### config.mk
export PLATFORM = asap7
export DESIGN_NAME = pong_game_ctrl
export DESIGN_NICKNAME = d
export VERILOG_FILES = /design/src/rtl/pong_game_ctrl.sv
export SDC_FILE = /design/constraint.sdc
export NUM_CORES = 1
export LEC_CHECK = 0
export ABC_AREA = 1
export BUFFER_PORTS_ARGS = -buffer_cell BUFx2_ASAP7_75t_R
export CAP_MARGIN = 20
export CORE_ASPECT_RATIO = 0.7
export CORE_UTILIZATION = 58
export CORNER = BC
export DETAILED_ROUTE_END_ITERATION = 10
export PLACE_DENSITY = 0.9
export SETUP_SLACK_MARGIN = 20.0
export SLEW_MARGIN = 20
export SYNTH_ARGS = -nofsm -noshare
export SYNTH_HDL_FRONTEND = slang
export SYNTH_SLANG_ARGS = --single-unit
### constraint.sdc
# times in ps, capacitances in fF
create_clock -name clk -period 600 [get_ports clk]
set_input_delay 150 -clock clk [delete_from_list [all_inputs] [get_ports clk]]
set_output_delay 150 -clock clk [all_outputs]
set_load 2 [all_outputs]
### src/rtl/pong_game_ctrl.sv
// pong_game_ctrl: frame-rate serve/play/score/game-over sequencer for pong.
// Owns ball/paddle offsets, directions and scores; all updates are frame_tick
// qualified except the start edge detector, which samples every cycle.
// Ports:
//   clk, rst_n              clock, async active-low reset
//   frame_tick              one-cycle per-frame update strobe
//   start                   serve/restart button (level, edge detected here)
//   btn_{L,R}_{up,dn}       paddle buttons
//   ball_detect_edge        active-low edge flags {left,top,right,bottom}
//   paddle_{R,L}_detect_edge  same encoding, per paddle
//   collision_detect        [0]/[1] x reach R/L, [2]/[5] y overlap R/L
//   ball_off_x/y            signed ball offsets
//   paddle_{R,L}_off_y      signed paddle offsets
//   score_L, score_R        scores
//   game_over, state_o      status

module pong_game_ctrl #(
    parameter int BALL_SPEED    = 4,
    parameter int PADDLE_SPEED  = 6,
    parameter int SERVE_FRAMES  = 60,
    parameter int SCORED_FRAMES = 30,
    parameter int WIN_SCORE     = 7
) (
    input  logic               clk,
    input  logic               rst_n,
    input  logic               frame_tick,
    input  logic               start,
    input  logic               btn_L_up,
    input  logic               btn_L_dn,
    input  logic               btn_R_up,
    input  logic               btn_R_dn,
    input  logic [3:0]         ball_detect_edge,
    input  logic [3:0]         paddle_R_detect_edge,
    input  logic [3:0]         paddle_L_detect_edge,
    input  logic [7:0]         collision_detect,
    output logic signed [31:0] ball_off_x,
    output logic signed [31:0] ball_off_y,
    output logic signed [31:0] paddle_R_off_y,
    output logic signed [31:0] paddle_L_off_y,
    output logic [3:0]         score_L,
    output logic [3:0]         score_R,
    output logic               game_over,
    output logic [2:0]         state_o
);

    typedef enum logic [2:0] {
        S_IDLE   = 3'd0,
        S_SERVE  = 3'd1,
        S_PLAY   = 3'd2,
        S_SCORED = 3'd3,
        S_OVER   = 3'd4
    } state_t;

    localparam logic [31:0] BS          = 32'(BALL_SPEED);
    localparam logic [31:0] PS          = 32'(PADDLE_SPEED);
    localparam logic [15:0] SERVE_LAST  = 16'(SERVE_FRAMES - 1);
    localparam logic [15:0] SCORED_LAST = 16'(SCORED_FRAMES - 1);
    localparam logic [3:0]  WIN         = 4'(WIN_SCORE);

    state_t      r_state, w_state_nxt;
    logic [15:0] r_cnt, w_cnt_nxt;
    logic [31:0] r_bx, w_bx_nxt;
    logic [31:0] r_by, w_by_nxt;
    logic [31:0] r_pl, w_pl_nxt;
    logic [31:0] r_pr, w_pr_nxt;
    logic [3:0]  r_sl, w_sl_nxt;
    logic [3:0]  r_sr, w_sr_nxt;
    // direction bits: 1 = positive step
    logic        r_dx, w_dx_nxt;
    logic        r_dy, w_dy_nxt;
    logic        r_start_q;

    logic        w_start_edge;
    logic        w_hit_r, w_hit_l, w_hit;
    logic        w_miss_r, w_miss_l;
    logic        w_dx_play, w_dy_play;
    logic [31:0] w_step_x, w_step_y;
    logic [31:0] w_pl_mv, w_pr_mv;

    function automatic logic [31:0] paddle_next(
        input logic [31:0] off,
        input logic        up,
        input logic        dn,
        input logic [3:0]  flags
    );
        paddle_next = off;
        if (up && !dn && flags[2]) begin
            paddle_next = off - PS;
        end else if (dn && !up && flags[0]) begin
            paddle_next = off + PS;
        end
    endfunction

    assign w_start_edge = start & ~r_start_q;

    // A hit only counts when the ball is travelling toward that paddle.
    assign w_hit_r  = r_dx & collision_detect[0] & collision_detect[2];
    assign w_hit_l  = ~r_dx & collision_detect[1] & collision_detect[5];
    assign w_hit    = w_hit_r | w_hit_l;
    assign w_miss_r = ~w_hit & ~ball_detect_edge[1];
    assign w_miss_l = ~w_hit & ball_detect_edge[1] & ~ball_detect_edge[3];

    assign w_dx_play = w_hit ? ~r_dx : r_dx;
    // Top flag wins if both vertical flags are low.
    assign w_dy_play = ~ball_detect_edge[2] ? 1'b1 :
                       ~ball_detect_edge[0] ? 1'b0 : r_dy;

    assign w_step_x = w_dx_play ? BS : (~BS + 32'd1);
    assign w_step_y = w_dy_play ? BS : (~BS + 32'd1);

    assign w_pl_mv = paddle_next(r_pl, btn_L_up, btn_L_dn,
                                 paddle_L_detect_edge);
    assign w_pr_mv = paddle_next(r_pr, btn_R_up, btn_R_dn,
                                 paddle_R_detect_edge);

    always_comb begin
        w_state_nxt = r_state;
        w_cnt_nxt   = r_cnt;
        w_bx_nxt    = r_bx;
        w_by_nxt    = r_by;
        w_pl_nxt    = r_pl;
        w_pr_nxt    = r_pr;
        w_sl_nxt    = r_sl;
        w_sr_nxt    = r_sr;
        w_dx_nxt    = r_dx;
        w_dy_nxt    = r_dy;

        unique case (r_state)
            S_IDLE: begin
                if (w_start_edge) begin
                    w_state_nxt = S_SERVE;
                    // a coincident tick is the first serve frame
                    w_cnt_nxt   = {15'd0, frame_tick};
                    w_dx_nxt    = 1'b1;
                    w_bx_nxt    = '0;
                    w_by_nxt    = '0;
                end
            end
            S_SERVE: begin
                if (frame_tick) begin
                    w_pl_nxt = w_pl_mv;
                    w_pr_nxt = w_pr_mv;
                    if (r_cnt == SERVE_LAST) begin
                        w_state_nxt = S_PLAY;
                        w_cnt_nxt   = '0;
                    end else begin
                        w_cnt_nxt = r_cnt + 16'd1;
                    end
                end
            end
            S_PLAY: begin
                if (frame_tick) begin
                    w_pl_nxt = w_pl_mv;
                    w_pr_nxt = w_pr_mv;
                    w_dy_nxt = w_dy_play;
                    if (w_miss_r) begin
                        w_sl_nxt    = r_sl + 4'd1;
                        w_state_nxt = S_SCORED;
                        w_cnt_nxt   = '0;
                        w_dx_nxt    = 1'b1;
                    end else if (w_miss_l) begin
                        w_sr_nxt    = r_sr + 4'd1;
                        w_state_nxt = S_SCORED;
                        w_cnt_nxt   = '0;
                        w_dx_nxt    = 1'b0;
                    end else begin
                        w_dx_nxt = w_dx_play;
                        w_bx_nxt = r_bx + w_step_x;
                        w_by_nxt = r_by + w_step_y;
                    end
                end
            end
            S_SCORED: begin
                if (frame_tick) begin
                    w_pl_nxt = w_pl_mv;
                    w_pr_nxt = w_pr_mv;
                    if (r_cnt == SCORED_LAST) begin
                        w_cnt_nxt = '0;
                        if (r_sl == WIN || r_sr == WIN) begin
                            w_state_nxt = S_OVER;
                        end else begin
                            w_state_nxt = S_SERVE;
                            w_bx_nxt    = '0;
                            w_by_nxt    = '0;
                        end
                    end else begin
                        w_cnt_nxt = r_cnt + 16'd1;
                    end
                end
            end
            S_OVER: begin
                if (w_start_edge) begin
                    w_state_nxt = S_SERVE;
                    w_cnt_nxt   = {15'd0, frame_tick};
                    w_sl_nxt    = '0;
                    w_sr_nxt    = '0;
                    w_dx_nxt    = 1'b1;
                    w_dy_nxt    = 1'b1;
                    w_bx_nxt    = '0;
                    w_by_nxt    = '0;
                    w_pl_nxt    = '0;
                    w_pr_nxt    = '0;
                end
            end
            default: begin
                w_state_nxt = S_IDLE;
            end
        endcase
    end

    always_ff @(posedge clk or negedge rst_n) begin
        if (!rst_n) begin
            r_state   <= S_IDLE;
            r_cnt     <= '0;
            r_bx      <= '0;
            r_by      <= '0;
            r_pl      <= '0;
            r_pr      <= '0;
            r_sl      <= '0;
            r_sr      <= '0;
            r_dx      <= 1'b1;
            r_dy      <= 1'b1;
            r_start_q <= 1'b0;
        end else begin
            r_state   <= w_state_nxt;
            r_cnt     <= w_cnt_nxt;
            r_bx      <= w_bx_nxt;
            r_by      <= w_by_nxt;
            r_pl      <= w_pl_nxt;
            r_pr      <= w_pr_nxt;
            r_sl      <= w_sl_nxt;
            r_sr      <= w_sr_nxt;
            r_dx      <= w_dx_nxt;
            r_dy      <= w_dy_nxt;
            r_start_q <= start;
        end
    end

    assign ball_off_x     = r_bx;
    assign ball_off_y     = r_by;
    assign paddle_L_off_y = r_pl;
    assign paddle_R_off_y = r_pr;
    assign score_L        = r_sl;
    assign score_R        = r_sr;
    assign game_over      = (r_state == S_OVER);
    assign state_o        = r_state;

endmodule
# Yosys cells after proc, flatten, opt, wreduce, memory -nomap -nowiden
# Index checks and enable logic that the tools add are counted.
# Widths: inputs -> output; s select.
# word_totals
memories	0
wordCells	147
latch_bits	0
ramBits	0
register_bits	158
rom_bits	0
input_bits	28
# op_classes
n_reduce_logical	30
n_lt_le_gt_ge	0
n_addsub	9
shifts	0
mux	59
multipliers	0
bitwise	14
div	0
eq_ne	24
# ops
cell	n
$mux 32	18
$pmux 32 s3	2
$mux 16	8
$pmux 32 s2	2
$add 32x3->32 const B	2
$add 32x32->32	2
$pmux 16 s4	1
$sub 32x3->32 const B	2
$mux 3	9
$mux 4	6
$ne 2x2->1 const B	10
$add 16x1->16 const B	1
$eq 16x5->1 const B	1
$eq 16x6->1 const B	1
$pmux 4 s2	2
$pmux 3 s4	1
$reduce_and 4->1	3
$add 4x1->4 const B	2
$and 1x1->1	8
$eq 4x3->1 const B	2
$logic_and 1x1->1	8
$mux 1	8
$reduce_and 8->1	1
$reduce_and 7->1	1
other kinds (20)	35

# Logic depth before layout (Yosys ltp)
# Gate-level depths: netlist (run 1).
# depth
ltp_word	11
ltp_mapped	16
mapped_depth_nobuf	14

# Worst setup path before layout (run 1)
# No wires, ideal clock.
# synth_path
path_type	input -> register
startpoint	input collision_detect[2]
endpoint	register r_bx[12], in the netlist ball_off_x[12]
path_buffers	4
arrival_time_ps	385.7
stages	14
setup_slack_ps	199.5
cell_sequence	AOI21x1 -> BUFx6f -> INVx6 -> NAND2x2 -> BUFx12f -> BUFx12f -> BUFx6f -> FAx1 -> OAI21x1 -> OAI21x1 -> AOI21x1 -> OAI21x1 -> XOR2x2 -> AO22x2
# synth_between
elab_chain_len	9
# synth_lines
item	line_no	text
start: declaration	35	input logic [7:0] collision_detect,
$and 1x1->1 (*)	97	assign w_hit_r = r_dx & collision_detect[0] & collision_detect[2];
$or 1x1->1 (*)	99	assign w_hit = w_hit_r | w_hit_l;
$mux 1	103	assign w_dx_play = w_hit ? ~r_dx : r_dx;
$mux 32	108	assign w_step_x = w_dx_play ? BS : (~BS + 32'd1);
$add 32x32->32	168	w_bx_nxt = r_bx + w_step_x;
$mux 32	161	end else if (w_miss_l) begin
$mux 32	156	if (w_miss_r) begin
$mux 32	152	if (frame_tick) begin
$pmux 32 s3	128	unique case (r_state)
end signal: assignment	227	r_bx <= w_bx_nxt;
end: declaration	62	logic [31:0] r_bx, w_bx_nxt;
# Every way passes the cells marked *; elsewhere a longest branch is shown, timed or not. The select of a mux whose other input is x is not followed.
# A chain may end at the register's enable or synchronous reset.

# Worst setup path after layout (run 1)
# layout_path
startpoint	input collision_detect[1]
endpoint	register r_bx[10], in the netlist ball_off_x[10]
# layout_between
elab_chain_len	10
# layout_lines
item	line_no	text
$and 1x1->1 (*) (2 in a row)	98	assign w_hit_l = ~r_dx & collision_detect[1] & collision_detect[5];
$or 1x1->1 (*)	99	
$mux 1	103	
$mux 32	108	
$add 32x32->32	168	
$mux 32	161	
$mux 32	156	
$mux 32	152	
$pmux 32 s3	128	
# Marks and branches as above.

==> results.sh, run 1 <==
export IMPL_grt_busiest_layer="M2"
export IMPL_setup_tns_ps=0
export IMPL_wirelength_mm=5.513
export IMPL_ys_flop_type="DFFASRHQNx1"
export IMPL_worstPathRequired_ps=640
export IMPL_rrSetupSlack_ps=171
export IMPL_crit_end="ball_off_x[10]"
export IMPL_status="finished clean"
export IMPL_grtUsagem2=0.3105
export IMPL_synth_comb_area_leader="compound AO/OA/AOI/OAI gates"
export IMPL_antenna_cells=0
export IMPL_critPathArrivalTime_ps=508
export IMPL_cts_tree="built"
export IMPL_vias_per_cell=7.570
export IMPL_synth_seq_cells=152
export IMPL_syn_inst=2078
export IMPL_crit_fanout=45
export IMPL_finalSetupViolCount=0
export IMPL_synthXorXnorAreaFrac=0.1445
export IMPL_avgSynthCellArea_um2=0.1181
export IMPL_power_density_nw_per_um2=7677
export IMPL_core_rowCount=63
export IMPL_grt_pass1_wl_mm=8.622
export IMPL_yosysMostFrequentCell="INVx1"
export IMPL_dr_total_vias=18895
export IMPL_use_m4=0.03284
export IMPL_synth_simple_area_share=0.2529
export IMPL_grt_pass1_vias=17397
export IMPL_finalHoldViolations=0
export IMPL_vdd_drop_max_mv=2.752
export IMPL_grt_start_max_net_pins=71
export IMPL_dieArea_um2=510.9
export IMPL_fillers=2036
export IMPL_reg2regPathDepth=9
export IMPL_start_util=0.5887
export IMPL_ys_async_sr_fraction=1.000
export IMPL_track_usage=0.1305
export IMPL_max_freq_mhz=2136
export IMPL_die_h_um=19.21
export IMPL_syn_cell_area_um2=245.5
export IMPL_ant_nets=0
export IMPL_grt_use_m3=0.2662
export IMPL_gp_congestion=0.6161
export IMPL_rsz0062_at_grt="no"
export IMPL_post_route_min_period_ps=468.1
export IMPL_drc=0
export IMPL_syn_to_final_growth_pct=10.20
export IMPL_yosysWarnings=1
export IMPL_io_pins=168
export IMPL_avgRoutedWirePerCell_um=2.209
export IMPL_hold_class="flip-flop to flip-flop"
export IMPL_finalCritPeriodShare=0.7801
export IMPL_overflow=0
export IMPL_rr_startpoint="r_dx"
export IMPL_final_area_um2=270.6
export IMPL_place_area_um2=262.7
export IMPL_dpl_worst_slack_ps=120.1
export IMPL_drive_gt1_frac=0.2667
export IMPL_startpoint_type="primary input"
export IMPL_yosysTopAreaCellShare=0.2347
export IMPL_p_leak_uw=0.1694
export IMPL_die_width_um=26.59
export IMPL_final_core_util=0.6488
export IMPL_cts_setup_buffers=0
export IMPL_setup_ws_ps=131.9
export IMPL_final_nets=2389
export IMPL_drtIter0Drc=380
export IMPL_synthTopCellsByArea="DFFASRHQNx1 (23%), XOR2x2 (13%), NAND2x1 (9.9%)"
export IMPL_timing_critical_path_from="collision_detect[1]"
export IMPL_final_max_slew_viol_count=0
export IMPL_hold_buffers=0
export IMPL_dp_hpwl_mm=4.343
export IMPL_yosysSeqAreaShare=0.2347
export IMPL_maxCapViolations=0
export IMPL_numClockSinks=152
export IMPL_worstSkewPairLatency_ps=61
export IMPL_reg2reg_to="ball_off_x[10]"
export IMPL_critPathKind="primary input to flip-flop"
export IMPL_io_buffer_count=153
export IMPL_worst_slew_pin_slew_ps=227.0
export IMPL_yosysUniqueCellTypes=42
export IMPL_ys_top_cells_by_count="INVx1 (351), NAND2x1 (277), XOR2x2 (206)"
export IMPL_clock_root_buffer="BUFx8"
export IMPL_cts_clk_slew_worst_paths_ps=11
export IMPL_relSlewSlack=0.2906
export IMPL_finalClockSkew_ps=6.398
export IMPL_synth_compound_area_share=0.2779
export IMPL_fin_hold_ws_ps=39.03
export IMPL_drt_first_pass_iters=4
export IMPL_critPathCaptureType="flip-flop"
export IMPL_core_um2=417.0
export IMPL_cts_max_level=4
export IMPL_synth_fa_ha_area_frac=0.003326
export IMPL_numCtsBuffers=17
export IMPL_yosys_area_top_type="DFFASRHQNx1"
export IMPL_cts_buffer_depth=2
export IMPL_cts_resized=0
[cell usage in the layout (no fill, tap or decap), drive strengths merged, types with 7 or more instances in the layout]
| cell | n |
|---|---|
| AO32 | 10 |
| AO22 | 51 |
| INV | 368 |
| DFFASRHQN | 152 |
| NAND3 | 20 |
| OAI22 | 10 |
| NAND2 | 284 |
| OA21 | 80 |
| AND3 | 25 |
| AND4 | 7 |
| XNOR2 | 12 |
| AOI21 | 127 |
| NOR2 | 204 |
| AO21 | 126 |
| OR2 | 10 |
| OAI21 | 203 |
| NOR3 | 13 |
| BUF | 184 |
| AND2 | 97 |
| XOR2 | 209 |
| TIEHI | 152 |
[critical path, stage by stage]
cell and delay [ps]:
BUFx2 13, AND3x1 54, NOR2x1 25, OA211x2 32, OR2x2 19, NOR2x2 20
NAND2x2 39, INVx3 48, OAI21x1 25, OAI21x1 13
[final cells by class]
class                           count  area (µm²)  area share
Tie cell                          158       6.911     0.02554
Clock inverter                     10      0.9477    0.003503
Timing Repair Buffer              162       12.48     0.04613
Sequential cell                   152       57.62      0.2130
Tap cell                          126       3.674     0.01358
Inverter                          358       15.83     0.05852
Multi-Input combinational cell   1508       166.6      0.6158
Clock buffer                       22       6.474     0.02393
[where the power goes]
group	internal [µW]	leakage, µW	switching (µW)
Sequential	404	0.0164	74.9
Combinational	486	0.146	596
Clock	321	0.00725	195
[layer usage]
metal,routed length [µm],part of all wire
M2,2019,0.37
M7,0,0
M6,3,0.00054
M5,151,0.027
M4,652,0.12
M3,2686,0.49
[metrics by stage]
step                      std cells  power [µW]
final                          2496        2077
after global routing           2496        2140
after CTS                      2494        2073
after detailed placement       2462        1555
after global placement         2462        1537
after floorplan                2234        1377
[flip-flops by register name (all words and copies together) (netlist names)]
register / cells
ball_off_y: 30
r_start_q: 1
r_dx: 1
paddle_L_off_y: 31
r_cnt: 16
paddle_R_off_y: 31
score_R: 4
ball_off_x: 30
score_L: 4
r_dy: 1
state_o: 3
[worst min path at each step]
stage | start | to | slack [ps] | cells past startpoint
after global routing | paddle_L_off_y[13] | paddle_L_off_y[13] | 41 | 1
after floorplan | paddle_L_off_y[13] | paddle_L_off_y[13] | 38 | 1
after global placement | paddle_L_off_y[13] | paddle_L_off_y[13] | 39 | 1
after CTS | paddle_L_off_y[13] | paddle_L_off_y[13] | 39 | 1
final | paddle_L_off_y[13] | paddle_L_off_y[13] | 39 | 1
after detailed placement | paddle_L_off_y[13] | paddle_L_off_y[13] | 39 | 1
[logic make-up after synthesis]
| family | Yosys count |
|---|---|
| flip-flops | 152 |
| AND/OR/NAND/NOR | 668 |
| XOR/XNOR | 221 |
| other | 2 |
| buffers and inverters | 416 |
| AO/OA/AOI/OAI | 615 |
| adder cells (fa/ha/maj) | 4 |
Power figures use the tool's default switching activity.
==> inputs of run 2 (changes only) <==
--- a/config.mk
+++ b/config.mk
@@ -9,7 +9,7 @@
 export BUFFER_PORTS_ARGS = -buffer_cell BUFx2_ASAP7_75t_R
 export CAP_MARGIN = 20
 export CORE_ASPECT_RATIO = 0.7
-export CORE_UTILIZATION = 58
+export CORE_UTILIZATION = 56
 export CORNER = BC
 export DETAILED_ROUTE_END_ITERATION = 10
 export PLACE_DENSITY = 0.9
==> constraint.sdc (replaced) <==
# times in ps, capacitances in fF
create_clock -name clk -period 387 [get_ports clk]
set_input_delay 96.75 -clock clk [delete_from_list [all_inputs] [get_ports clk]]
set_output_delay 96.75 -clock clk [all_outputs]
set_load 2 [all_outputs]
==> results.sh, run 2 (synthesis gave the netlist of run 1 again) <==
export IMPL_critPathMaxStageDelay_ps=60
export IMPL_syn_to_final_growth_pct=10.99
export IMPL_worstSkewPairLatency_ps=63
export IMPL_start_util=0.5695
export IMPL_final_area_um2=272.5
export IMPL_overflow=0
export IMPL_drtIter0Drc=391
export IMPL_layout_cells_most_common="INVx1"
export IMPL_power_density_nw_per_um2=11740
export IMPL_cts_buffer_depth=2
export IMPL_avgRoutedWirePerCell_um=2.243
export IMPL_grt_pass1_wl_mm=8.783
export IMPL_p_int_uw=1833
export IMPL_vias_per_cell=7.612
export IMPL_finalClockSkew_ps=6.233
export IMPL_clkPwrFrac=0.241
export IMPL_critPathArrivalTime_ps=382
export IMPL_status="finished clean"
export IMPL_cts_tree="built"
export IMPL_fin_hold_ws_ps=35.90
export IMPL_seqPwrFrac=0.233
export IMPL_reg2regPathDepth=12
export IMPL_final_nets=2405
export IMPL_io_pins=168
export IMPL_numClockSinks=152
export IMPL_dp_cells=2482
export IMPL_p_sw_uw=1365
export IMPL_finalHoldViolations=0
export IMPL_cts_resized=0
export IMPL_setup_tns_ps=0
export IMPL_hold_buffers=0
export IMPL_die_h_um=19.52
export IMPL_drt_first_pass_iters=4
export IMPL_die_width_um=27.03
export IMPL_track_usage=0.1281
export IMPL_relSlewSlack=0.6158
export IMPL_grt_use_m3=0.2607
export IMPL_maxCapViolations=0
export IMPL_switching_share=0.4268
export IMPL_grt_busiest_layer="M2"
export IMPL_final_cells=2514
export IMPL_antenna_cells=0
export IMPL_hold_depth=1
export IMPL_place_area_um2=264.8
export IMPL_design_power_total_uw=3199
export IMPL_post_route_min_period_ps=335.4
export IMPL_cts_setup_buffers=0
export IMPL_ant_nets=0
export IMPL_max_freq_mhz=2981
export IMPL_vdd_drop_max_mv=4.574
export IMPL_numCtsBuffers=17
export IMPL_cts_clk_slew_worst_paths_ps=14
export IMPL_startpoint_type="flip-flop"
export IMPL_layout_common_cells="INVx1 (351), NAND2x1 (277), XOR2x2 (206)"
export IMPL_grt_start_max_net_pins=46
export IMPL_cts_max_level=4
export IMPL_gp_congestion=0.6253
export IMPL_clock_root_buffer="BUFx8"
export IMPL_critPathCaptureType="flip-flop"
export IMPL_grt_pass1_vias=17412
export IMPL_worstPathRequired_ps=434
export IMPL_crit_fanout=35
export IMPL_path_cells="AOI21x1, INVx6, NAND2x2, BUFx6f, XOR2x2, NOR2x1, NAND2x1, INVx2, NAND2x1, OAI21x1, XOR2x2, AO22x2"
export IMPL_critPathKind="flip-flop to flip-flop"
export IMPL_grtUsagem2=0.3008
export IMPL_core_um2=431.1
export IMPL_rsz0062_at_grt="no"
export IMPL_fillers=2085
export IMPL_wirelength_mm=5.639
export IMPL_cpMaxStageDelayCell="DFFASRHQNx1"
export IMPL_hold_class="primary input to flip-flop"
export IMPL_p_leak_uw=0.1713
export IMPL_finalSetupViolCount=0
export IMPL_io_buffer_count=153
export IMPL_finalCritPeriodShare=0.8667
export IMPL_drc=0
export IMPL_dieArea_um2=527.5
export IMPL_worst_slew_pin_slew_ps=123.0
export IMPL_final_max_slew_viol_count=0
export IMPL_dr_total_vias=19136
export IMPL_drive_gt1_frac=0.2716
export IMPL_dp_hpwl_mm=4.506
export IMPL_core_rowCount=64
export IMPL_p_comb_frac=0.526
export IMPL_use_m4=0.03821
==> run 2: cell types whose count changed in the layout (fill, tap and decap cells not counted) <==
cell | previous run | this run
BUFx12 | 5 | 2
CKINVDCx5p33 | 0 | 2
CKINVDCx6p67 | 0 | 1
INVx3 | 2 | 3
BUFx3 | 4 | 14
BUFx16f | 17 | 16
INVx5 | 6 | 7
BUFx6f | 5 | 12
INVx4 | 3 | 1
==> run 2: worst max-delay path: cells and delay by family (launching register included) <==
family / cells / cell delay (ps)
xor gates and xnor gates: 2 / 66
and+or+nand+nor: 4 / 64
DFF: 1 / 60
AOI/OAI and AO/OA: 3 / 57
buffers and inverters: 3 / 49
==> run 2: cell type report <==
type                            instances  area [µm²]  area share
Multi-Input combinational cell       1508       166.6      0.6115
Sequential cell                       152       57.62      0.2115
Inverter                              358       15.83     0.05811
Timing Repair Buffer                  178       14.06     0.05158
Tie cell                              158       6.911     0.02536
Clock buffer                           19       5.774     0.02119
Tap cell                              128       3.732     0.01370
Clock inverter                         13       1.939    0.007116
==> run 2: path summary, 6_finish.rpt <==
kind	startpoint	end	slack (ps)
setup reg to reg	r_dx	ball_off_x[16]	52
min in group asynchronous	rst_n	paddle_L_off_y[27]	37
hold / removal	start	r_start_q	36
setup / recovery	r_dx	ball_off_x[16]	52
hold reg to reg	paddle_L_off_y[13]	paddle_L_off_y[13]	41
max in group asynchronous	rst_n	ball_off_y[14]	238
==> run 2: through the flow <==
stage               worst slack (ps)  utilization
global route                   47.16       0.6321
global placement               27.44       0.6142
floorplan                      39.79            -
CTS                            64.00       0.6321
detailed placement             23.37       0.6142
finish                         51.57       0.6321
==> run 2: power groups by stage <==
stage	Clock, µW	Combinational [µW]	Sequential [µW]
global placement	0	1640	747
detailed placement	0	1670	750
finish	772	1680	744
CTS	776	1680	742
global route	798	1750	751
floorplan	0	1400	734
==> run 2: metal layers <==
layer  up-vias  wire length (µm)
M1        7039                 -
M2       10429              1959
M3        1498              2787
M4         168               739
M5           2               151
M6           0                 2
M7           -                 0
==> inputs of run 3 (changes only) <==
--- a/config.mk
+++ b/config.mk
@@ -8,8 +8,10 @@
 export ABC_AREA = 1
 export BUFFER_PORTS_ARGS = -buffer_cell BUFx2_ASAP7_75t_R
 export CAP_MARGIN = 20
+export CELL_PAD_IN_SITES_DETAIL_PLACEMENT = 2
+export CELL_PAD_IN_SITES_GLOBAL_PLACEMENT = 2
 export CORE_ASPECT_RATIO = 0.7
-export CORE_UTILIZATION = 56
+export CORE_UTILIZATION = 36
 export CORNER = BC
 export DETAILED_ROUTE_END_ITERATION = 10
 export PLACE_DENSITY = 0.9
==> results.sh, run 3 (synthesis gave the netlist of run 1 again) <==
export IMPL_status="finished clean"
export IMPL_finalCritPeriodShare=0.8701
export IMPL_hold_depth=1
export IMPL_track_usage=0.1074
export IMPL_die_h_um=23.85
export IMPL_layout_common_cells="INVx1 (351), NAND2x1 (277), XOR2x2 (206)"
export IMPL_dp_cells=2565
export IMPL_final_nets=2415
export IMPL_finalClockSkew_ps=7.449
export IMPL_maxCapViolations=0
export IMPL_reg2regPathDepth=9
export IMPL_numClockSinks=152
export IMPL_worstHoldStart="start"
export IMPL_post_route_min_period_ps=336.7
export IMPL_fillers=4308
export IMPL_finalSetupViolCount=0
export IMPL_io_pins=168
export IMPL_grt_pass1_vias=18620
export IMPL_drtIter0Drc=309
export IMPL_hold_buffers=0
export IMPL_grt_start_max_net_pins=46
export IMPL_overflow=0
export IMPL_design_power_total_uw=3228
export IMPL_clock_root_buffer="BUFx8"
export IMPL_final_area_um2=276.8
export IMPL_startpoint_type="flip-flop"
export IMPL_gp_congestion=0.6090
export IMPL_place_area_um2=267.7
export IMPL_p_int_uw=1814
export IMPL_hold_class="primary input to flip-flop"
export IMPL_vdd_drop_max_mv=4.203
export IMPL_io_buffer_count=153
export IMPL_rrSetupSlack_ps=50
export IMPL_drc=0
export IMPL_cts_buffer_depth=2
export IMPL_syn_to_final_growth_pct=12.76
export IMPL_antenna_cells=0
export IMPL_p_comb_frac=0.528
export IMPL_switching_share=0.4381
export IMPL_die_width_um=33.21
export IMPL_p_sw_uw=1414
export IMPL_rr_startpoint="state_o[1]"
export IMPL_final_cells=2597
export IMPL_vias_per_cell=7.426
export IMPL_critPathKind="flip-flop to flip-flop"
export IMPL_numCtsBuffers=17
export IMPL_p_leak_uw=0.1721
export IMPL_core_rowCount=80
export IMPL_setup_tns_ps=0
export IMPL_cts_resized=0
export IMPL_dieArea_um2=792.1
export IMPL_reg2reg_to="paddle_R_off_y[15]"
export IMPL_final_max_slew_viol_count=0
export IMPL_drt_first_pass_iters=4
export IMPL_use_m4=0.02981
export IMPL_cts_clk_slew_worst_paths_ps=12
export IMPL_start_util=0.3648
export IMPL_critPathArrivalTime_ps=390
export IMPL_relSlewSlack=0.5907
export IMPL_cts_setup_buffers=0
export IMPL_dr_total_vias=19285
export IMPL_rsz0062_at_grt="no"
export IMPL_clkPwrFrac=0.242
export IMPL_worst_slew_pin_slew_ps=131.0
export IMPL_cts_tree="built"
export IMPL_max_freq_mhz=2970
export IMPL_critPathCaptureType="flip-flop"
export IMPL_cts_max_level=4
export IMPL_grt_pass1_wl_mm=10.65
export IMPL_worstSkewPairLatency_ps=65
export IMPL_grtUsagem2=0.2664
export IMPL_seqPwrFrac=0.230
export IMPL_avgRoutedWirePerCell_um=2.720
export IMPL_grt_use_m3=0.2074
export IMPL_finalHoldViolations=0
export IMPL_drive_gt1_frac=0.2746
export IMPL_core_um2=673.0
export IMPL_worstPathRequired_ps=440
export IMPL_wirelength_mm=7.064
export IMPL_grt_busiest_layer="M2"
export IMPL_ant_nets=0
export IMPL_power_density_nw_per_um2=11660
export IMPL_dp_hpwl_mm=5.680
export IMPL_layout_cells_most_common="INVx1"
export IMPL_min_to="r_start_q"
export IMPL_crit_fanout=22
[run 3: cell count changes in the layout (fill, tap and decap cells not counted), sizes merged]
cell     change
INV          -5
CKINVDC      +7
BUF          +8
[run 3: worst max path at each step]
| stage | from | end | slack, ps | cells after the start |
|---|---|---|---|---|
| after floorplan | collision_detect[2] | ball_off_x[12] | 40 | 14 |
| after CTS | state_o[1] | paddle_R_off_y[15] | 48 | 9 |
| after detailed placement | btn_L_up | paddle_L_off_y[17] | 16 | 13 |
| after global routing | state_o[1] | paddle_R_off_y[15] | 33 | 9 |
| after global placement | btn_L_up | paddle_L_off_y[17] | 23 | 13 |
| final | state_o[1] | paddle_R_off_y[15] | 50 | 9 |
[run 3: power by group through the flow]
stage	sequential, µW	combinational, µW	clock (µW)
final	742	1700	782
after global routing	752	1780	817
after CTS	743	1710	794
after detailed placement	751	1700	0
after global placement	748	1670	0
after floorplan	734	1400	0
[run 3: cell type report]
type	count	area (µm²)	share of cell area
Clock buffer	17	5.307	0.01917
Tap cell	201	5.861	0.02117
Tie cell	158	6.911	0.02496
Inverter	358	15.83	0.05720
Multi-Input combinational cell	1508	166.6	0.6019
Sequential cell	152	57.62	0.2081
Clock inverter	15	3.864	0.01396
Timing Repair Buffer	188	14.81	0.05351
[run 3: metrics by stage]
step	worst slack [ps]	hold slack [ps]	util
5_1_grt	32.85	31.55	0.4113
2_1_floorplan	39.79	37.96	-
3_5_place_dp	15.60	39.35	0.3977
4_1_cts	47.93	33.75	0.4113
3_3_place_gp	22.97	39.11	0.3977
6_report	50.27	36.61	0.4113
[run 3: worst max-delay path, cell delays in order (launching register included)]
cell and delay [ps]:
DFFASRHQNx1 62, NAND2x1 34, NOR2x1 28, AND2x2 26, INVx1 8, OA21x2 23, NOR2x2 18, AND2x2 50
INVx1 54, OAI22x1 16
[run 3: routing by layer]
layer	share of wire	wire length, µm
M2	0.43	3069
M3	0.46	3242
M4	0.084	594
M6	0	0
M7	0	0
M5	0.022	158
